[src/rtl/uart_rx_pkg.sv]
// Shared types and constants for the UART receive framer.
// The PARITY state exists only when UART_RX_PARITY_EN is defined.
package uart_rx_pkg;
  localparam int   OVERSAMPLE_DEF = 16;
  localparam int   MID_TICK       = OVERSAMPLE_DEF/2 - 1;
  localparam logic IDLE_LEVEL     = 1'b1;

  typedef enum logic [2:0] {
    IDLE,
    START,
    DATA,
`ifdef UART_RX_PARITY_EN
    PARITY,
`endif
    STOP
  } state_t;

  // Mid-bit tick index for a non-default oversample ratio.
  function automatic int mid_tick_of(input int os);
    return os/2 - 1;
  endfunction
endpackage

[src/rtl/uart_rx_tick_gen.sv]
// Divides clk by BAUD_DIV into single-cycle oversample ticks while enabled.
module uart_rx_tick_gen #(
  parameter int BAUD_DIV = 4
) (
  input  logic clk,
  input  logic rst,
  input  logic en,
  input  logic clr,
  output logic tick
);
  localparam int CW = (BAUD_DIV > 1) ? $clog2(BAUD_DIV) : 1;

  logic [CW-1:0] cnt;

  assign tick = en && (cnt == CW'(BAUD_DIV-1));

  always_ff @(posedge clk or posedge rst) begin
    if (rst)       cnt <= '0;
    else if (clr)  cnt <= '0;
    else if (en)   cnt <= tick ? '0 : cnt + CW'(1);
  end
endmodule

[src/rtl/uart_rx_framer.sv]
// Oversampling UART receiver with a one-deep output holding register.
// Define UART_RX_PARITY_EN to receive and check an even-parity bit.
module uart_rx_framer
  import uart_rx_pkg::*;
#(
  parameter int DATA_WIDTH = 8,
  parameter int OVERSAMPLE = 16,
  parameter int BAUD_DIV   = 4
) (
  input  logic                  clk,
  input  logic                  rst,
  input  logic                  rx,
  output logic [DATA_WIDTH-1:0] frame_data,
  output logic                  frame_valid,
  input  logic                  frame_ready,
  output logic                  framing_err,
  output logic                  parity_err,
  output logic                  overrun_err,
  output logic                  busy
);
  localparam int MID = mid_tick_of(OVERSAMPLE);
  localparam int OSW = $clog2(OVERSAMPLE);
  localparam int BCW = $clog2(DATA_WIDTH + 1);

  state_t                state, state_next;
  logic                  rx_meta, rx_s, rx_prev, armed;
  logic [OSW-1:0]        os_cnt;
  logic [BCW-1:0]        bit_cnt;
  logic [DATA_WIDTH-1:0] shreg;
  logic                  tick, start_clr, bit_done, mid_start, commit;

  always_ff @(posedge clk or posedge rst) begin
    if (rst) begin
      rx_meta <= IDLE_LEVEL;
      rx_s    <= IDLE_LEVEL;
      rx_prev <= IDLE_LEVEL;
    end else begin
      rx_meta <= rx;
      rx_s    <= rx_meta;
      rx_prev <= rx_s;
    end
  end

  assign busy      = (state != IDLE);
  assign start_clr = (state == IDLE) && (state_next == START);
  assign bit_done  = tick && (os_cnt == OSW'(OVERSAMPLE-1));
  assign mid_start = tick && (os_cnt == OSW'(MID));

  uart_rx_tick_gen #(.BAUD_DIV(BAUD_DIV)) u_tick (
    .clk  (clk),
    .rst  (rst),
    .en   (busy),
    .clr  (start_clr),
    .tick (tick)
  );

  always_ff @(posedge clk or posedge rst) begin
    if (rst) state <= IDLE;
    else     state <= state_next;
  end

  always_comb begin
    state_next = state;
    commit     = 1'b0;
    case (state)
      IDLE:  if (armed && rx_prev && !rx_s) state_next = START;
      START: if (mid_start) state_next = (rx_s == IDLE_LEVEL) ? IDLE : DATA;
      DATA:  if (bit_done && bit_cnt == BCW'(DATA_WIDTH-1))
`ifdef UART_RX_PARITY_EN
               state_next = PARITY;
      PARITY: if (bit_done) state_next = STOP;
`else
               state_next = STOP;
`endif
      STOP: if (bit_done) begin
        state_next = IDLE;
        commit     = 1'b1;
      end
      default: state_next = IDLE;
    endcase
  end

  // os_cnt restarts at the start-bit midpoint so later wraps land mid-bit.
  always_ff @(posedge clk or posedge rst) begin
    if (rst) begin
      os_cnt  <= '0;
      bit_cnt <= '0;
      shreg   <= '0;
      armed   <= 1'b1;
    end else begin
      if (state == IDLE) begin
        os_cnt  <= '0;
        bit_cnt <= '0;
      end else if (tick) begin
        if ((state == START && os_cnt == OSW'(MID)) || os_cnt == OSW'(OVERSAMPLE-1))
          os_cnt <= '0;
        else
          os_cnt <= os_cnt + OSW'(1);
      end
      if (state == DATA && bit_done) begin
        shreg   <= {rx_s, shreg[DATA_WIDTH-1:1]};
        bit_cnt <= bit_cnt + BCW'(1);
      end
      // A break keeps the line low; wait for it to go high before re-arming.
      if (commit && !rx_s && shreg == '0) armed <= 1'b0;
      else if (state == IDLE && rx_s)     armed <= 1'b1;
    end
  end

`ifdef UART_RX_PARITY_EN
  logic par_bit;
  always_ff @(posedge clk or posedge rst) begin
    if (rst)                            par_bit <= 1'b0;
    else if (state == PARITY && bit_done) par_bit <= rx_s;
  end
`endif

  always_ff @(posedge clk or posedge rst) begin
    if (rst) begin
      frame_data  <= '0;
      frame_valid <= 1'b0;
      framing_err <= 1'b0;
      overrun_err <= 1'b0;
    end else begin
      overrun_err <= 1'b0;
      if (commit) begin
        if (!frame_valid || frame_ready) begin
          frame_data  <= shreg;
          framing_err <= !rx_s;
          frame_valid <= 1'b1;
        end else begin
          overrun_err <= 1'b1;
        end
      end else if (frame_ready) begin
        frame_valid <= 1'b0;
      end
    end
  end

`ifdef UART_RX_PARITY_EN
  always_ff @(posedge clk or posedge rst) begin
    if (rst) parity_err <= 1'b0;
    else if (commit && (!frame_valid || frame_ready)) parity_err <= ^shreg ^ par_bit;
  end
`else
  assign parity_err = 1'b0;
`endif
endmodule
[config.mk]
export PLATFORM = asap7
export DESIGN_NAME = uart_rx_framer
export DESIGN_NICKNAME = d
export VERILOG_FILES = /design/src/rtl/uart_rx_pkg.sv /design/src/rtl/uart_rx_tick_gen.sv /design/src/rtl/uart_rx_framer.sv
export SDC_FILE = /design/constraint.sdc
export NUM_CORES = 1
export LEC_CHECK = 0
export BUFFER_PORTS_ARGS = -buffer_cell BUFx3_ASAP7_75t_R
export CAP_MARGIN = 20
export CORE_UTILIZATION = 53
export CORNER = BC
export CTS_CLUSTER_SIZE = 12
export DETAILED_ROUTE_END_ITERATION = 6
export GPL_ROUTABILITY_DRIVEN = 0
export PLACE_DENSITY = 0.79
export SYNTH_ARGS = -nofsm -noshare
export SYNTH_HDL_FRONTEND = slang
export SYNTH_HIERARCHICAL = 1
export SYNTH_MINIMUM_KEEP_SIZE = 0
export SYNTH_SLANG_ARGS = --single-unit
[constraint.sdc]
# times in ps, capacitances in fF
create_clock -name clk -period 224 [get_ports clk]
set_input_delay 22.4 -clock clk [delete_from_list [all_inputs] [get_ports clk]]
set_output_delay 22.4 -clock clk [all_outputs]
set_load 2 [all_outputs]
==> results by group, run 1 <==
Yosys
  – #FFs+latches synth: 35
  – Post-synthesis cell area: between 20 and 30 um^2
  – Post-synthesis sequential area ratio: 52.33%
  – Mapped Avg Cell Area: 0.1546 um^2
  – Synth cell types: 32
  – Post-synthesis cell count: between 150 and 200
  – Asr flop ratio synth: 100.0%
  – Synthesis Warnings: 33
  – Main synth FF type: DFFASRHQNx1

CTS
  – Clock transition at path regs: approximately 25 ps
  – CTS tree: built
  – Post-CTS setup buffer count: 0
  – Root Driver: BUFx2
  – CTS sink cnt: 35
  – Clock Tree Buf Depth: 2
  – Worst skew pair latency: 38 ps
  – TritonCTS Buffers: 5
  – # H-tree levels: 2

STA
  – Setup violators final: 0
  – Final Cycle Share: 95.58%
  – Fin. Hold Viols: 0
  – Setup TNS: 0 ps
  – Worst slew margin: 72.03%
  – RSZ-0062 raised after global routing: no
  – Worst-margin pin slew: roughly 89 ps
  – Hold slack: 3.238 ps
  – Fmax: 4671 MHz
  – Clock Skews: 3.314 ps
  – Fin crit period: 214.1 ps
  – Max-slew violations: 0

Run status
  – Status: finished, final reports clean

Die
  – Total core area: 46.29 um^2
  – Initial Util: 54.77%
  – Ports: 17
  – Die Area: 79.50 um^2
  – # rows: 25
  – Die height: 8.916 um
  – Die X-Extent: 8.916 um

Placement
  – Placed Area: 29.31 um^2
  – Post-detail-place hpwl: slightly above 300 um
  – # port buffers: 15

Drt
  – Post-route DRC: 0
  – Drt initial violations: 52
  – Routed len/inst: 1.454 um
  – Number of vias per cell: 6.125
  – Final WL: 394 um
  – Routed Antenna Nets: 0
  – Initial DRT Pass Iterations: 2
  – Vias post-DR: 1660

Setup path
  – Crit path kind: register to register
  – Worst path arrival time: roughly 250 ps
  – Critical Path Sink Type: register
  – Critical path, cell by cell: NAND2x2, AND3x4, BUFx3, AND5x2, BUFx6f, AND4x1, AOI21x1
  – CP top delay family: simple AND/OR/NAND/NOR gates
  – Critical path's largest stage delay: 53 ps
  – Worst EP required: 258 ps
  – Max stage delay cell, worst path: DFFASRHQNx1
  – Critical path buffers and inverters: 2
  – Startpoint types: register
  – Worst-path fanout max: 20

Layout
  – Final instance area: 30.37 um^2
  – Commonest cells after routing, fill and taps aside: 35 x DFFASRHQNx1, 35 x TIEHIx1, 26 x INVx1, 21 x BUFx3, 20 x AOI21x1
  – Nets@finish: 224
  – Number of diodes: 0
  – P&R area growth vs syn: 19.78%
  – Share of cells above drive strength 1: 25.34%

Global route
  – Remaining Overflow, GRT: 0
  – Total Routing Usage GR: 6.761%
  – Vias in the first global route: 1488
  – Largest net degree at the start of global routing: 21
  – First-pass GRT wire length: 686 um

Run
  – Max-Cap Viols: 0

Worst hold path
  – HP Class: input port to async pin

Power and ir drop
  – Peak supply drop: 4279 uV
  – Lkg Pwr: 0.01590 uW
  – Power density over cell area: 18620 mW/mm^2
[registers in the layout, indices dropped and copies added (netlist names)]
name	count
frame_data	8
shreg	8
bit_cnt	4
os_cnt	4
state	2
u_tick/cnt	2
armed	1
frame_valid	1
framing_err	1
overrun_err	1
rx_meta	1
rx_prev	1
rx_s	1
[repair_timing]
item	4_1_cts	5_1_grt
endpoints found under the setup margin	0	1
hold buffers	4	0
endpoints found under the hold margin	4	0
resized for setup	0	1
[cells in the mapped netlist (all sizes together) (2+ instances only)]
master / number / share of area, %
OR3: 4 / 1.6
AOI21: 20 / 9.2
AOI211: 2 / 1.4
AND3: 16 / 6.0
INV: 29 / 5.2
DFFASRHQN: 35 / 52
OA21: 6 / 2.4
BUF: 10 / 3.7
XOR2: 2 / 1.3
AO21: 6 / 2.1
AND5: 2 / 1.6
AND4: 12 / 4.8
TIEHI: 2 / 0.35
NOR2: 7 / 2.4
NAND2: 2 / 0.92
[worst min-delay path, stage by stage]
cell and delay (ps):
BUFx2 11, BUFx3 12, BUFx2 12, INVx1 7
[final cells by class]
class,count,area (um^2)
clock inverters,1,0.1021
inverters,29,1.327
flip-flops and latches,35,13.27
tie cells,36,1.575
multi-input cells,87,9.754
repair buffers,26,2.274
well taps,50,1.458
clock buffers,7,0.6124
fillers,237,15.92
[path summary, 6_finish.rpt]
| kind | slack, ps | start | to | cells after the start |
|---|---|---|---|---|
| worst max-delay path | 10 | state[1] | frame_data[1] | 7 |
| worst min-delay path | 3 | rst | u_tick/cnt[1] | 4 |
| worst max register to register | 10 | state[1] | frame_data[1] | 7 |
| worst min register to register | 32 | rx_meta | rx_s | 1 |
| max in group asynchronous | 147 | rst | state[1] | 4 |
| min in group clk | 4 | rx | rx_meta | 3 |
[through the flow]
step / power, uW / util, % / worst slack (ps) / std cells
after global routing: 582.1 / 65.61 / 4.758 / 271
final: 565.6 / 65.61 / 9.903 / 271
after global placement: 423.7 / 63.31 / 12.02 / 259
after detailed placement: 427.0 / 63.31 / 7.168 / 259
after CTS: 565.9 / 65.48 / 3.119 / 271
after floorplan: 400.1 / - / -6.590 / 197
[logic make-up after synthesis]
group | after synthesis | share of synthesized area [%]
buf+inv | 39 | 8.913
flops | 35 | 52.33
other cells | 3 | 0.5175
compound gates | 37 | 16.91
xor+xnor | 2 | 1.265
simple gates | 48 | 20.07
[routing by layer]
metal  routed length (um)  vias to the layer above  GRT usage [%]
M1                      -                      623              -
M2                    149                      931          15.44
M3                    205                       91          13.47
M4                     28                       15          1.994
M5                      9                        0          2.088
M6                      0                        0              0
M7                      0                        -              0
[power breakdown]
part           leakage (uW)  internal, uW  switching, uW
Combinational        0.0115          85.3            109
Sequential          0.00396           208           22.1
Clock              0.000495          59.6           81.3
(Power assumes the default switching activity.)
==> run 2: changes to the inputs <==
--- a/config.mk
+++ b/config.mk
@@ -13,6 +13,7 @@
 export DETAILED_ROUTE_END_ITERATION = 6
 export GPL_ROUTABILITY_DRIVEN = 0
 export PLACE_DENSITY = 0.79
+export REMOVE_ABC_BUFFERS = 1
 export SYNTH_ARGS = -nofsm -noshare
 export SYNTH_HDL_FRONTEND = slang
 export SYNTH_HIERARCHICAL = 1
==> results by group, run 2 (synthesized netlist as in run 1, its figures left out) <==
Run status
  – Status: finished, final reports clean (unchanged)

Placement
  – Setup WS pre-CTS: 9.490 ps (was 7.168 ps)
  – # port buffers: 15 (unchanged)
  – Placed Area: 29.34 um^2 (was 29.31 um^2)
  – Post-detail-place hpwl: 302.8 um (was 304.6 um)

CTS
  – # H-tree levels: 2 (unchanged)
  – Post-CTS setup buffer count: 0 (unchanged)
  – Post-CTS Hold Buffers: 4 (unchanged)
  – CTS tree: built (unchanged)
  – Clock transition at path regs: 22 ps (was 25 ps)
  – CTS sink cnt: 35 (unchanged)
  – TritonCTS Buffers: 5 (unchanged)
  – CTS resizes: 0 (unchanged)
  – Worst skew pair latency: 38 ps (about the same)
  – Clock Tree Buf Depth: 2 (unchanged)
  – Root Driver: BUFx2 (unchanged)

Global route
  – Remaining Overflow, GRT: 0 (unchanged)
  – Vias in the first global route: 1475 (was 1488)
  – Largest net degree at the start of global routing: 18 (was 21)
  – First-pass GRT wire length: 672 um (was 686 um)
  – Total Routing Usage GR: 6.735% (was 6.761%)

Setup path
  – Worst-path fanout max: 11 (was 20)
  – CP top delay family: simple AND/OR/NAND/NOR gates (unchanged)
  – Worst path arrival time: 253 ps (was 248 ps)
  – Critical path buffers and inverters: 1 (was 2)
  – Crit path kind: register to register (unchanged)
  – Reg2Reg Setup Slack: 4 ps (was 10 ps)
  – Critical path, cell by cell: NAND2x2, AND3x4, BUFx3, AND5x2, NAND2x1, AO32x1 (was NAND2x2, AND3x4, BUFx3, AND5x2, BUFx6f, AND4x1, AOI21x1)
  – Critical path's largest stage delay: 51 ps (was 53 ps)
  – Max stage delay cell, worst path: DFFASRHQNx1 (unchanged)
  – Worst R2R Path Depth: 6 (was 7)
  – Startpoint types: register (unchanged)
  – End of the worst register-to-register path: bit_cnt[3] (was frame_data[1])
  – Setup crit start: state[0] (was state[1])
  – Worst setup endpoint: bit_cnt[3] (was frame_data[1])
  – Worst EP required: 258 ps (about the same)
  – Instance count on the critical path: 6 (was 7)
  – Reg2reg start: state[0] (was state[1])
  – Critical Path Sink Type: register (unchanged)

Layout
  – P&R area growth vs syn: 19.78% (unchanged)
  – Number of diodes: 0 (unchanged)
  – Nets@finish: 225 (was 224)
  – Share of cells above drive strength 1: 25.23% (was 25.34%)
  – Final instance area: 30.37 um^2 (unchanged)
  – Multi-input combinational cell area: 9.696 um^2 (was 9.754 um^2)
  – Storage element area: 13.27 um^2 (unchanged)
  – Commonest cells after routing, fill and taps aside: 35 x DFFASRHQNx1, 35 x TIEHIx1, 26 x INVx1, 23 x BUFx3, 20 x AOI21x1 (was 35 x DFFASRHQNx1, 35 x TIEHIx1, 26 x INVx1, 21 x BUFx3, 20 x AOI21x1)
  – Largest regs: frame_data: 8 flops, shreg: 8 flops (unchanged)
  – Layout fillers: 253 (was 237)

STA
  – Fin. Hold Viols: 0 (unchanged)
  – Worst slew margin: 63.66% (was 72.03%)
  – RSZ-0062 raised after global routing: no (unchanged)
  – Fmax: 4555 MHz (was 4671 MHz)
  – Fin crit period: 219.5 ps (was 214.1 ps)
  – Clock Skews: 3.568 ps (was 3.314 ps)
  – Setup ws final: 4.450 ps (was 9.903 ps)
  – Hold slack: 4.217 ps (was 3.238 ps)
  – Worst-margin pin slew: 116.3 ps (was 89.49 ps)
  – Max-slew violations: 0 (unchanged)
  – Setup violators final: 0 (unchanged)
  – Final Cycle Share: 98.01% (was 95.58%)

Die
  – Die height: 8.916 um (unchanged)
  – Die X-Extent: 8.916 um (unchanged)
  – Ports: 17 (unchanged)
  – Initial Util: 54.77% (unchanged)
  – Die Area: 79.50 um^2 (unchanged)
  – Total core area: 46.29 um^2 (unchanged)
  – # rows: 25 (unchanged)

Drt
  – Vias post-DR: 1657 (was 1660)
  – Initial DRT Pass Iterations: 3 (was 2)
  – Final WL: 396 um (was 394 um)
  – Routed len/inst: 1.456 um (was 1.454 um)
  – Post-route DRC: 0 (unchanged)
  – Drt initial violations: 43 (was 52)
  – Routed Antenna Nets: 0 (unchanged)
  – Number of vias per cell: 6.092 (was 6.125)

Worst hold path
  – HP Class: input port to register (was input port to async pin)
  – Hold Path Stages: 3

Power and ir drop
  – Total power: 571.0 uW (was 565.6 uW)
  – Lkg Pwr: 0.01586 uW (was 0.01590 uW)
  – Peak supply drop: 4344 uV (was 4279 uV)
  – Power density over cell area: 18800 mW/mm^2 (was 18620 mW/mm^2)

Run
  – Max-Cap Viols: 0 (unchanged)
-- run 2: cell count changes in the layout (fill, tap and decap cells not counted), sizes merged --
cell and delta:
INV -1, BUF +2
-- run 2: power breakdown --
| part | internal (uW) | switching (uW) | leakage (uW) | total (uW) |
|---|---|---|---|---|
| combinational | 85.4 | 109 | 0.0114 | 194 |
| sequential | 208 | 22.9 | 0.00396 | 231 |
| clock | 71.3 | 74.4 | 0.000533 | 146 |
| total | 365 | 206 | 0.0159 | 571 |
-- run 2: how the worst min path moves through the flow --
stage | startpoint | endpoint | slack [ps]
2_1_floorplan | rst | u_tick/cnt[0] | 9
3_3_place_gp | rst | u_tick/cnt[1] | 22
3_5_place_dp | rx | rx_meta | 23
4_1_cts | rx | rx_meta | 3
5_1_grt | rx | rx_meta | 2
6_report | rx | rx_meta | 4
-- run 2: tightest hold or removal path, cell delays in order --
cell   delay, ps
BUFx2         10
BUFx3         11
BUFx2         12
-- run 2: layout make-up --
| class | count | area share [%] |
|---|---|---|
| clock buffers | 8 | 2.448 |
| well taps | 50 | 4.801 |
| multi-input cells | 87 | 31.93 |
| tie cells | 36 | 5.185 |
| inverters | 29 | 4.369 |
| flip-flops and latches | 35 | 43.69 |
| repair buffers | 27 | 7.585 |
-- run 2: routing by layer --
metal	up-vias	track usage, %	share of wire (%)	routed length (um)
M1	625	-	-	-
M2	921	14.15	36	141
M3	94	13.80	52	204
M4	17	2.466	9.3	37
M5	0	2.473	3.0	12
M6	0	0	0	0
M7	-	0	0	0
-- run 2: per-stage QoR --
| step | std cells | util, % | TNS [ps] |
|---|---|---|---|
| after floorplan | 187 | - | -1286 |
| after global placement | 260 | 63.37 | 0 |
| after detailed placement | 260 | 63.37 | 0 |
| after CTS | 272 | 65.61 | 0 |
| after global routing | 272 | 65.61 | 0 |
| final | 272 | 65.61 | 0 |
==> run 3: changes to the inputs <==
--- a/config.mk
+++ b/config.mk
@@ -12,7 +12,7 @@
 export CTS_CLUSTER_SIZE = 12
 export DETAILED_ROUTE_END_ITERATION = 6
 export GPL_ROUTABILITY_DRIVEN = 0
-export PLACE_DENSITY = 0.79
+export PLACE_DENSITY = 0.84
 export REMOVE_ABC_BUFFERS = 1
 export SYNTH_ARGS = -nofsm -noshare
 export SYNTH_HDL_FRONTEND = slang
==> results by group, run 3 (synthesized netlist as in run 1, its figures left out) <==
CTS
  – # H-tree levels: 2 (unchanged)
  – TritonCTS Buffers: 5 (unchanged)
  – Clock transition at path regs: 23 ps (was 22 ps)
  – CTS tree: built (unchanged)
  – Worst skew pair latency: 38 ps (about the same)
  – Clock Tree Buf Depth: 2 (unchanged)
  – CTS sink cnt: 35 (unchanged)
  – Root Driver: BUFx2 (unchanged)

STA
  – Fin. Hold Viols: 0 (unchanged)
  – Setup ws final: 11.49 ps (was 4.450 ps)
  – Worst slew margin: 69.84% (was 63.66%)
  – Fmax: 4706 MHz (was 4555 MHz)
  – Fin crit period: 212.5 ps (was 219.5 ps)
  – Worst-margin pin slew: 96.51 ps (was 116.3 ps)
  – Setup violators final: 0 (unchanged)
  – RSZ-0062 raised after global routing: no (unchanged)
  – Clock Skews: 2.846 ps (was 3.568 ps)
  – Setup TNS: 0 ps (unchanged)
  – Final Cycle Share: 94.87% (was 98.01%)
  – Max-slew violations: 0 (unchanged)
  – Hold slack: 3.693 ps (was 4.217 ps)

Setup path
  – Max stage delay cell, worst path: DFFASRHQNx1 (unchanged)
  – CP top delay family: simple AND/OR/NAND/NOR gates (unchanged)
  – Worst R2R Path Depth: 6 (unchanged)
  – Reg2reg start: state[0] (unchanged)
  – Worst-path fanout max: 11 (unchanged)
  – Critical Path Sink Type: register (unchanged)
  – Crit path kind: register to register (unchanged)
  – Critical path buffers and inverters: 1 (unchanged)
  – Reg2Reg Setup Slack: 11 ps (was 4 ps)
  – End of the worst register-to-register path: bit_cnt[3] (unchanged)
  – Worst path arrival time: 246 ps (was 253 ps)
  – Setup crit start: state[0] (unchanged)
  – Startpoint types: register (unchanged)
  – Critical path's largest stage delay: 52 ps (was 51 ps)
  – Worst EP required: 258 ps (about the same)
  – Critical path, cell by cell: NAND2x2, AND3x4, BUFx3, AND5x2, NAND2x1, AO32x1 (unchanged)

Drt
  – Vias post-DR: 1617 (was 1657)
  – Routed len/inst: 1.421 um (was 1.456 um)
  – Number of vias per cell: 5.923 (was 6.092)
  – Routed Antenna Nets: 0 (unchanged)
  – Drt initial violations: 67 (was 43)
  – Initial DRT Pass Iterations: 2 (was 3)
  – Final WL: 388 um (was 396 um)
  – Post-route DRC: 0 (unchanged)

Layout
  – Nets@finish: 227 (was 225)
  – Commonest cells after routing, fill and taps aside: 35 x DFFASRHQNx1, 35 x TIEHIx1, 26 x INVx1, 25 x BUFx3, 20 x AOI21x1 (was 35 x DFFASRHQNx1, 35 x TIEHIx1, 26 x INVx1, 23 x BUFx3, 20 x AOI21x1)
  – P&R area growth vs syn: 20.58% (was 19.78%)
  – Storage element area: 13.27 um^2 (unchanged)
  – Largest regs: frame_data: 8 flops, shreg: 8 flops (unchanged)
  – Share of cells above drive strength 1: 25.56% (was 25.23%)
  – Multi-input combinational cell area: 9.696 um^2 (unchanged)
  – Number of diodes: 0 (unchanged)
  – Layout fillers: 250 (was 253)

Run
  – Max-Cap Viols: 0 (unchanged)

Power and ir drop
  – Peak supply drop: 5481 uV (was 4344 uV)
  – Power density over cell area: 18980 mW/mm^2 (was 18800 mW/mm^2)
  – Lkg Pwr: 0.01614 uW (was 0.01586 uW)

Die
  – Die height: 8.916 um (unchanged)
  – # rows: 25 (unchanged)
  – Die Area: 79.50 um^2 (unchanged)
  – Die X-Extent: 8.916 um (unchanged)
  – Total core area: 46.29 um^2 (unchanged)
  – Initial Util: 54.77% (unchanged)
  – Ports: 17 (unchanged)

Global route
  – Remaining Overflow, GRT: 0 (unchanged)
  – Total Routing Usage GR: 6.599% (was 6.735%)
  – Vias in the first global route: 1477 (was 1475)
  – First-pass GRT wire length: 661 um (was 672 um)
  – Largest net degree at the start of global routing: 18 (unchanged)

Placement
  – Setup WS pre-CTS: 16.95 ps (was 9.490 ps)
  – Post-detail-place hpwl: 289.8 um (was 302.8 um)
  – # port buffers: 15 (unchanged)

Run status
  – Status: finished, final reports clean (unchanged)

Worst hold path
  – HP Class: input port to async pin (was input port to register)
-- run 3: changes by cell type in the layout (fill, tap and decap cells not counted) --
cell / previous run / this run
BUFx2: 11 / 9
BUFx3: 23 / 25
BUFx8: 0 / 1
-- run 3: layer usage --
| metal | GRT usage [%] | vias to the layer above | wire length [um] |
|---|---|---|---|
| M1 | - | 629 | - |
| M2 | 15.11 | 872 | 145 |
| M3 | 12.58 | 104 | 192 |
| M4 | 2.571 | 12 | 41 |
| M5 | 2.143 | 0 | 9 |
| M6 | 0 | 0 | 0 |
| M7 | 0 | - | 0 |
-- run 3: repair_timing --
action                                 CTS  global route
endpoints found under the hold margin    3             0
gates resized for setup                  0             0
setup buffers                            0             0
hold buffers                             4             0
-- run 3: worst max-delay path by stage --
stage                                to  slack, ps  cells after the start
after floorplan           frame_data[0]        -60                      6
after global routing         bit_cnt[3]          8                      6
after CTS                    bit_cnt[3]         13                      6
final                        bit_cnt[3]         11                      6
after detailed placement     bit_cnt[3]         17                      6
after global placement       bit_cnt[3]         19                      6
-- run 3: cell type report --
cell class	count	area share, %
tap	50	4.769
timing repair buffer	29	8.107
sequential	35	43.40
inverter	29	4.340
multi-input combinational	87	31.71
clock buffer	7	2.527
tie	36	5.150
-- run 3: where the power goes --
part | leakage (uW) | switching [uW] | internal [uW]
clock network | 0.000598 | 74.9 | 80.1
registers | 0.00396 | 22.8 | 208
logic | 0.0116 | 108 | 86.3
-- run 3: tightest hold or removal path, stage by stage --
cell	delay, ps
BUFx2	11
BUFx3	12
BUFx2	13
INVx1	8
-- run 3: per-stage QoR --
step / cell area (um^2) / utilization [%] / cells / power (uW)
2_1_floorplan: 25.86 / - / 187 / 389.4
3_3_place_gp: 29.51 / 63.75 / 262 / 425.2
3_5_place_dp: 29.51 / 63.75 / 262 / 426.8
4_1_cts: 30.57 / 66.05 / 273 / 581.6
5_1_grt: 30.57 / 66.05 / 273 / 598.5
6_report: 30.57 / 66.05 / 273 / 580.2
